**src/rtl/gate_tester.sv**
```systemverilog
`default_nettype none
// +----------------------------------------------------------------------------+
// | Module      : gate_tester                                                  |
// | Description : Exhaustive 2-input gate tester. Walks vectors 00..11, holds  |
// |               each for SETTLE cycles, compares dut_y with the expected     |
// |               value for the requested gate and reports per-vector fails.   |
// |               Optional macro GATE_TESTER_ABORT_EN: stop at first mismatch. |
// | Revision    : 1.0 - initial release                                        |
// +----------------------------------------------------------------------------+
module gate_tester #(
  parameter int SETTLE = 2
) (
  input  logic       clk,
  input  logic       rst,
  input  logic       start,
  input  logic [2:0] op,
  input  logic       dut_y,
  output logic       dut_a,
  output logic       dut_b,
  output logic       busy,
  output logic       done,
  output logic       pass,
  output logic [2:0] err_count,
  output logic [3:0] fail_vec
);

  typedef enum logic [1:0] {
    IDLE  = 2'd0,
    DRIVE = 2'd1,
    FIN   = 2'd2
  } state_t;

  localparam logic [3:0] LAST_HOLD = 4'(SETTLE - 1);
  localparam logic [2:0] ERR_MAX   = 3'd4;

  state_t     state;
  logic [2:0] op_q;
  logic [1:0] vec;
  logic [3:0] settle_cnt;

  logic       expected_y;
  logic       mismatch;
  logic       abort_hit;
  logic       last_vec;
  logic [2:0] err_next;
  logic [3:0] fail_next;

  function automatic logic gate_ref(input logic [2:0] g, input logic a, input logic b);
    case (g)
      3'd0:    gate_ref = a & b;
      3'd1:    gate_ref = a | b;
      3'd2:    gate_ref = a ^ b;
      3'd3:    gate_ref = ~(a & b);
      3'd4:    gate_ref = ~(a | b);
      3'd5:    gate_ref = ~(a ^ b);
      default: gate_ref = 1'b0;
    endcase
  endfunction

  always_comb begin
    expected_y = gate_ref(op_q, vec[1], vec[0]);
    mismatch   = (dut_y != expected_y);
    last_vec   = (vec == 2'd3);
    err_next   = err_count;
    fail_next  = fail_vec;
    if (mismatch) begin
      fail_next = fail_vec | (4'b0001 << vec);
      if (err_count != ERR_MAX) begin
        err_next = err_count + 3'd1;
      end
    end
  end

`ifdef GATE_TESTER_ABORT_EN
  assign abort_hit = mismatch;
`else
  assign abort_hit = 1'b0;
`endif

  always_ff @(posedge clk) begin
    if (rst) begin
      state      <= IDLE;
      op_q       <= 3'd0;
      vec        <= 2'd0;
      settle_cnt <= 4'd0;
      dut_a      <= 1'b0;
      dut_b      <= 1'b0;
      busy       <= 1'b0;
      done       <= 1'b0;
      pass       <= 1'b0;
      err_count  <= 3'd0;
      fail_vec   <= 4'd0;
    end else begin
      case (state)
        IDLE: begin
          done <= 1'b0;
          if (start) begin
            op_q       <= op;
            pass       <= 1'b0;
            err_count  <= 3'd0;
            fail_vec   <= 4'd0;
            vec        <= 2'd0;
            settle_cnt <= 4'd0;
            dut_a      <= 1'b0;
            dut_b      <= 1'b0;
            // Ops 6 and 7 skip the sweep entirely and report a failed run.
            if (op > 3'd5) begin
              state <= FIN;
              busy  <= 1'b0;
              done  <= 1'b1;
            end else begin
              state <= DRIVE;
              busy  <= 1'b1;
            end
          end
        end

        DRIVE: begin
          if (settle_cnt == LAST_HOLD) begin
            err_count  <= err_next;
            fail_vec   <= fail_next;
            settle_cnt <= 4'd0;
            if (last_vec || abort_hit) begin
              state <= FIN;
              busy  <= 1'b0;
              done  <= 1'b1;
              dut_a <= 1'b0;
              dut_b <= 1'b0;
              pass  <= (err_next == 3'd0);
            end else begin
              vec            <= vec + 2'd1;
              {dut_a, dut_b} <= vec + 2'd1;
            end
          end else begin
            settle_cnt <= settle_cnt + 4'd1;
          end
        end

        FIN: begin
          done  <= 1'b0;
          state <= IDLE;
        end

        default: begin
          state <= IDLE;
          busy  <= 1'b0;
          done  <= 1'b0;
        end
      endcase
    end
  end

endmodule
`default_nettype wire
```
**config.mk**
```make
export PLATFORM = ihp-sg13g2
export DESIGN_NAME = gate_tester
export DESIGN_NICKNAME = d
export VERILOG_FILES = /design/src/rtl/gate_tester.sv
export SDC_FILE = /design/constraint.sdc
export NUM_CORES = 1
export LEC_CHECK = 0
export ABC_AREA = 1
export BUFFER_PORTS_ARGS = -buffer_cell sg13g2_buf_2
export CAP_MARGIN = 20
export CORE_MARGIN = 20
export CORE_UTILIZATION = 56
export CTS_BUF_LIST = sg13g2_buf_16
export DETAILED_ROUTE_END_ITERATION = 8
export HOLD_SLACK_MARGIN = 0.02
export PLACE_DENSITY = 0.83
export SYNTH_ARGS = -nofsm -noshare
export SYNTH_HDL_FRONTEND = slang
export SYNTH_SLANG_ARGS = --single-unit
export TNS_END_PERCENT = 100
```
**constraint.sdc**
```tcl
create_clock -name clk -period 1.4 [get_ports clk]
set_input_delay 0.28 -clock clk [delete_from_list [all_inputs] [get_ports clk]]
set_output_delay 0.28 -clock clk [all_outputs]
set_load 0.02 [all_outputs]
```
==> results of run 1 <==
-- through the flow --
step | cell area (um^2) | utilization [%]
6_report | 2730 | 77.8
5_1_grt | 2730 | 77.8
4_1_cts | 2730 | 77.7
3_5_place_dp | 2490 | 71.1
3_3_place_gp | 2490 | 71.1
2_1_floorplan | 2340 | -
-- critical path, stage by stage (launching register included) --
cell and delay [ps]:
dfrbpq_1 250, nand3_1 150, nand2_1 70, nor2b_1 50, nand2_2 30, nand2_1 50, nand2_1 40, nand2_2 90
nand2_1 70, nand2_1 50, nand2_1 50, nand2_1 70, nor2_1 70, nor2b_1 40, nor2b_1 50
-- metal layers --
layer	part of all wire, %	up-vias	GRT usage [%]
Metal4	3.0	0	0
Metal1	-	583	-
Metal5	0	-	0
Metal2	56	488	15.1
Metal3	41	35	7.76
-- layout make-up --
type | instances | share of cell area [%]
flip-flops and latches | 23 | 41.2
multi-input cells | 101 | 31.7
clock buffers | 5 | 8.30
repair buffers | 19 | 6.24
inverters | 30 | 6.24
tie cells | 23 | 6.11
clock inverters | 1 | 0.199
-- worst paths after layout --
check             slack (ps)  depth (start not counted)     startpoint            end
setup / recovery         140                         14         vec[0]           pass
hold / removal           290                          1  settle_cnt[3]  settle_cnt[3]
setup reg to reg         140                         14         vec[0]           pass
hold reg to reg          290                          1  settle_cnt[3]  settle_cnt[3]
-- cell usage in the layout, fill, tap and decap left out --
cell type  synthesis  routed
a21oi_1           14      13
nor2_2             3       3
nand3b_1           1       1
buf_1              0       1
nand2b_1           1       1
tiehi              1      23
nor2b_1            3       3
inv_2              4       4
nand3_1            8       8
buf_2              0      18
dfrbpq_1          23      23
a21o_1             1       1
nand4_1            1       1
nor4_1             1       1
a21oi_2            0       1
nor2_1            16      16
nand2_2            4       4
nor3_1             7       7
inv_1             26      27
buf_16             0       5
o21ai_1           13      13
nand2_1           28      28
-- sequential cells by signal, summed over array words and instances (netlist names) --
signal      flops
fail_vec        4
err_count       3
busy            1
dut_b           1
pass            1
state           2
dut_a           1
vec             2
op_q            3
settle_cnt      4
done            1
-- power groups by stage --
stage / registers (W) / clock network, W / logic (W)
floorplan: 0.000986 / 0 / 0.000152
global placement: 0.000980 / 0 / 0.000210
detailed placement: 0.000983 / 0 / 0.000217
CTS: 0.000977 / 0.000722 / 0.000220
global route: 0.000982 / 0.000745 / 0.000260
finish: 0.000977 / 0.000712 / 0.000225
-- repair_timing --
action                     in CTS  in global routing
setup endpoints to repair       0                  1
hold buffers                    0                  0
gates resized for setup         0                  1
-- logic make-up after synthesis --
group	share of synthesized area (%)
and+or+nand+nor	27.6
other	0.333
DFF	51.7
buffers and inverters	8.49
AOI/OAI and AO/OA	11.8
==> run summary, run 1 <==
register area = 1130 um^2
Metal4 WL = 116 um
Worst Setup End Kind = register
most common cell in the netlist = nand2_1
total wire length = 3870 um
Final Setup Violations = 0
Worst Hold Class = reg2reg
Slew headroom = 91.0%
Nets = 210
ys flop type = dfrbpq_1
VDD IR-drop max = 7.31 mV
Leak = 63.8 nW
Clock Path Buffers = 2
critical path arrival = 1280 ps
initial drt markers = 136
via density per instance = 5.48
clock slew at reported path FFs = 20 ps
Final Hold Fails = 0
Reg power frac = 51.0%
pin count of the biggest net entering global routing = 9
# IOs = 19
DR vias = 1106
Post-DRT Antenna Nets = 0
TritonRoute pass-1 iters = 4
max-fanout violation count = 0
Max Clk Rate = 792 MHz
final worst setup slack = 137 ps
max-slew violations = 0
Avg Inst Size Synth = 14.0 um^2
vias in the first global route = 1071
initial antenna violation count = 0
Fillers = 166
Syn. warnings = 1
RSZ-0062 raised after global routing = no
Setup Skew = 1.53 ps
critical path class = reg2reg
Die Width = 102 um
Clk network pwr share = 37.2%
footprint of the multi-input gates = 865 um^2
sequential cell area fraction in the yosys report = 51.7%
FP Rows = 15
top-area cell type share of the netlist area = 51.7%
Tapcells = 0
Place WS = 95.7 ps
fin cells = 202
combinational power share = 11.8%
Area contributors post-synth = dfrbpq_1 (52%), nand2_1 (9.3%), inv_1 (6.5%), a21oi_1 (5.8%), o21ai_1 (5.4%)
H-tree levels = 2
Post-Syn Instances = 156
area leader, netlist = dfrbpq_1
CP Launch Type = register
Commonest cells post-synth = nand2_1 (28), inv_1 (26), dfrbpq_1 (23), nor2_1 (16), a21oi_1 (14)
Overflow after GRT = 0
global placer's final weighted congestion = 0.480
WL Metal2 = 2180 um
clock sinks = 23
Syn-to-layout area delta = 25.4%
Post-Place Cells = 196
DRC = 0
fin crit share = 90.2%
first-pass GRT wire length = 6400 um
CTS tree = done
Psw = 0.000370 W
core area = 3510 um^2
Netlist Area Pre-Place = 2180 um^2
switching power share of the total = 19.3%
largest fanout on the critical path = 6
power per cell area = 701 nW/um^2
maximum capacitance violations = 0
CTS Buf Count = 5
Skew-Pair Late Insertion Delay = 130 ps
antenna cells = 0
I/O Buffers = 18
Design Power = 0.00191 W
CP required = 1410 ps
total track usage = 5.47%
synth unique cells = 19
Synth Register Bits = 23
# Post-CTS Setup Buffers = 0
hold_ws = 288 ps
CTS root buf = buf_16
status = finished, final reports clean
die area = 10500 um^2
min cycle time layout = 1260 ps
wire per inst = 19.1 um
Die Y-Extent = 102 um
Least-Margin Pin Slew = 225 ps
Setup TNS Final = 0 ps
Metal3 WL = 1570 um
layout cell share with drive strength beyond 1 = 17.3%
Initial Utilization = 62.1%
dpl hpwl = 2940 um
design internal power = 0.00154 W
(Power assumes the default switching activity.)
==> run 2, diff against run 1 <==
Settings changed: PLACE_DENSITY 0.83 to default, PLACE_DENSITY_LB_ADDON from default to 0.2.
==> run summary, run 2 (synthesis results as in run 1) <==
I/O Buffers = 18
fin crit share = 93.4%
Worst Setup End Kind = register
crit path cell chain = nor2_2, nand2_1, nor2b_2, nand2_2, nand3_1, nand2_2, nand3_1, nand2_1, nand3_1, nor2_1, nor2b_1, nor2b_1
Largest regs = fail_vec: 4 flops, settle_cnt: 4 flops
Final Hold Fails = 0
VDD IR-drop max = 5.79 mV
vias in the first global route = 1044
core area = 3510 um^2
final core utilization = 78.0%
Die Y-Extent = 102 um
fin cells = 202
R2R Setup Slk = 90 ps
Initial Utilization = 62.1%
most common cell after layout, fill and taps aside = nand2_1
initial drt markers = 93
CP startpoint = vec[0]
CP required = 1410 ps
min cycle time layout = 1310 ps
layout cell share with drive strength beyond 1 = 18.3%
Tapcells = 0
Final Cell Area = 2740 um^2
Die Width = 102 um
most frequent cells in the layout = nand2_1 (28), inv_1 (27), tiehi (23), dfrbpq_1 (22), buf_2 (18)
WP buf/inv = 0
power per cell area = 702 nW/um^2
Worst setup endpoint = pass
TritonRoute pass-1 iters = 4
largest fanout on the critical path = 6
DR vias = 1074
FP Rows = 15
CTS tree = done
reg2reg end = pass
Critical R2R Launch = vec[0]
Critical Path Max Stage Delay = 230 ps
Top delay family on crit path = simple AND/OR/NAND/NOR gates
wire per inst = 18.9 um
WL Metal2 = 2190 um
CTS Buf Count = 5
critical path arrival = 1320 ps
Overflow after GRT = 0
Nets = 210
Skew-Pair Late Insertion Delay = 130 ps
CP Depth = 12
antenna cells = 0
Syn-to-layout area delta = 25.6%
via density per instance = 5.32
Clock Path Buffers = 2
clock sinks = 23
pin count of the biggest net entering global routing = 9
Slew headroom = 90.5%
Max Clk Rate = 765 MHz
Reg2Reg Depth = 12
maximum capacitance violations = 0
Final Setup Violations = 0
Top Metal Used = Metal4
CP Launch Type = register
placed cell areas = 2490 um^2
CP max stage cell = dfrbpq_1
# IOs = 19
Design Power = 0.00192 W
Leak = 66.3 nW
Metal4 WL = 179 um
Metal3 WL = 1450 um
die area = 10500 um^2
total track usage = 5.56%
max-slew violations = 0
first-pass GRT wire length = 6330 um
DRC = 0
H-tree levels = 2
Worst Hold Class = reg2reg
global placer's final weighted congestion = 0.488
Post-Place Cells = 196
max-fanout violation count = 0
Post-DRT Antenna Nets = 0
Fillers = 153
Setup Skew = 1.65 ps
clock slew at reported path FFs = 20 ps
Least-Margin Pin Slew = 238 ps
CTS root buf = buf_16
initial antenna violation count = 0
critical path class = reg2reg
dpl hpwl = 3010 um
most frequent CP cell = nand3_1
total wire length = 3820 um
status = finished, final reports clean
[run 2: per-stage QoR]
stage | TNS [ps] | hold WS, ps | setup WS (ps)
floorplan | 0 | 262 | 324
global placement | 0 | 272 | 95.9
detailed placement | 0 | 275 | 68.2
CTS | 0 | 289 | 93.6
global route | -9.27 | 311 | -9.27
finish | 0 | 284 | 93.0
[run 2: how the worst min path moves through the flow]
stage / depth (start not counted) / endpoint / slack, ps / from
after floorplan: 1 / settle_cnt[3] / 260 / settle_cnt[3]
after CTS: 2 / fail_vec[0] / 290 / fail_vec[0]
after detailed placement: 2 / fail_vec[3] / 280 / fail_vec[3]
after global placement: 2 / fail_vec[3] / 270 / fail_vec[3]
final: 2 / fail_vec[0] / 280 / fail_vec[0]
after global routing: 1 / settle_cnt[3] / 310 / settle_cnt[3]
[run 2: cell type report]
| cell class | count | area (um^2) | share of cell area (%) |
|---|---|---|---|
| Sequential cell | 23 | 1130 | 41.2 |
| Multi-Input combinational cell | 101 | 869 | 31.7 |
| Clock buffer | 5 | 227 | 8.28 |
| Timing Repair Buffer | 19 | 171 | 6.23 |
| Inverter | 30 | 171 | 6.23 |
| Tie cell | 23 | 167 | 6.10 |
| Clock inverter | 1 | 5.44 | 0.199 |
[run 2: per-layer routing]
metal	up-vias	track usage, %
Metal1	582	-
Metal2	459	15.4
Metal3	33	7.52
Metal4	0	0.457
Metal5	-	0
[run 2: what timing repair did]
item,in CTS,in global routing
gates resized for setup,0,3
setup buffers,0,0
setup endpoints to repair,0,5
hold buffers,0,0
[run 2: where the power goes]
part | internal, W | switching (W)
logic | 0.0000694 | 0.000160
clock network | 0.000521 | 0.000194
registers | 0.000956 | 0.0000206
[run 2: worst reg2reg max path, stage by stage, from the launching register on]
cell and delay (ps):
dfrbpq_1 230, nor2_2 130, nand2_1 90, nor2b_2 110, nand2_2 40, nand3_1 90
nand2_2 80, nand3_1 120, nand2_1 70, nand3_1 90, nor2_1 70, nor2b_1 40
nor2b_1 50
==> run 3, diff against run 2 <==
Settings changed: RECOVER_POWER from default to 100.
==> run summary, run 3 (synthesis results as in run 1) <==
status = finished, final reports clean
Slew headroom = 91.1%
clock slew at reported path FFs = 20 ps
Max Clk Rate = 779 MHz
largest fanout on the critical path = 6
Largest regs = fail_vec: 4 flops, settle_cnt: 4 flops
total wire length = 3780 um
min cycle time layout = 1280 ps
antenna cells = 0
wire per inst = 18.7 um
total track usage = 5.56%
layout cell share with drive strength beyond 1 = 12.4%
# IOs = 19
critical path arrival = 1300 ps
first-pass GRT wire length = 6330 um
most common cell after layout, fill and taps aside = nand2_1
CTS tree = done
hold_ws = 282 ps
vias in the first global route = 1044
max-fanout violation count = 0
Worst Setup End Kind = register
DRC = 0
Post-Place Cells = 196
initial drt markers = 93
via density per instance = 5.39
maximum capacitance violations = 0
initial antenna violation count = 0
pin count of the biggest net entering global routing = 9
CTS root buf = buf_16
H-tree levels = 2
power per cell area = 706 nW/um^2
Skew-Pair Late Insertion Delay = 130 ps
Setup Skew = 1.61 ps
critical path class = reg2reg
global placer's final weighted congestion = 0.488
Die Width = 102 um
TritonRoute pass-1 iters = 4
core area = 3510 um^2
most frequent cells in the layout = nand2_1 (28), inv_1 (27), tiehi (23), dfrbpq_1 (22), nor2_1 (16)
Final Setup Violations = 0
fin crit share = 91.7%
Initial Utilization = 62.1%
Setup TNS Final = 0 ps
Leak = 65.3 nW
max-slew violations = 0
# Post-CTS Setup Buffers = 0
Least-Margin Pin Slew = 223 ps
dpl hpwl = 3010 um
Fillers = 164
I/O Buffers = 18
Reg2Reg Depth = 12
CP Launch Type = register
die area = 10500 um^2
Die Y-Extent = 102 um
Final Cell Area = 2720 um^2
Worst Hold Class = reg2reg
Tapcells = 0
Nets = 210
Post-DRT Antenna Nets = 0
Final Hold Fails = 0
Hold Path Stages = 2
Syn-to-layout area delta = 24.6%
Hold Buf Count CTS = 0
DR vias = 1088
fin cells = 202
CTS Buf Count = 5
CP required = 1410 ps
Overflow after GRT = 0
VDD IR-drop max = 4.92 mV
clock sinks = 23
Clock Path Buffers = 2
placed cell areas = 2490 um^2
FP Rows = 15
run 3: per-stage QoR:
step	setup WS, ps	total power (W)	util [%]
CTS	93.6	0.00193	77.7
floorplan	324	0.00114	-
global placement	95.9	0.00119	71.1
global route	-9.26	0.00199	77.4
finish	117	0.00192	77.4
detailed placement	68.2	0.00120	71.1
run 3: final cells by class:
cell class	instances	area [um^2]	share of cell area, %
flip-flops and latches	23	1130	41.5
clock buffers	5	227	8.35
clock inverters	1	5.44	0.200
inverters	30	171	6.28
multi-input cells	101	869	32.0
tie cells	23	167	6.15
repair buffers	19	149	5.48
run 3: path summary, 6_finish.rpt:
check               from           to  slack (ps)
max reg2reg       vec[0]         pass         120
min reg2reg  fail_vec[0]  fail_vec[0]         280
max               vec[0]         pass         120
min          fail_vec[0]  fail_vec[0]         280
run 3: report_power, final:
part	internal, W	switching (W)	total, W
registers	0.000956	0.0000201	0.000976
clock network	0.000521	0.000194	0.000716
logic	0.0000664	0.000159	0.000225
total	0.00154	0.000373	0.00192
run 3: routing by layer:
layer	up-vias	wire length, um	global-route usage, %
Metal5	-	0	0
Metal4	0	299	0.457
Metal1	583	-	-
Metal3	45	1440	7.52
Metal2	460	2040	15.4
run 3: repair_timing:
| action | in CTS | in global routing |
|---|---|---|
| setup endpoints to repair | 0 | 5 |
| resized for setup | 0 | 3 |
| endpoints found under the hold margin | 0 | 0 |
run 3: critical path, stage by stage (launching register included):
cell      delay (ps)
dfrbpq_1         220
nor2_2           120
nand2_1           90
nor2b_2          110
nand2_2           40
nand3_1           80
nand2_2           80
nand3_1          110
nand2_1           70
nand3_1           80
nor2_1            70
nor2b_1           40
nor2b_1           50
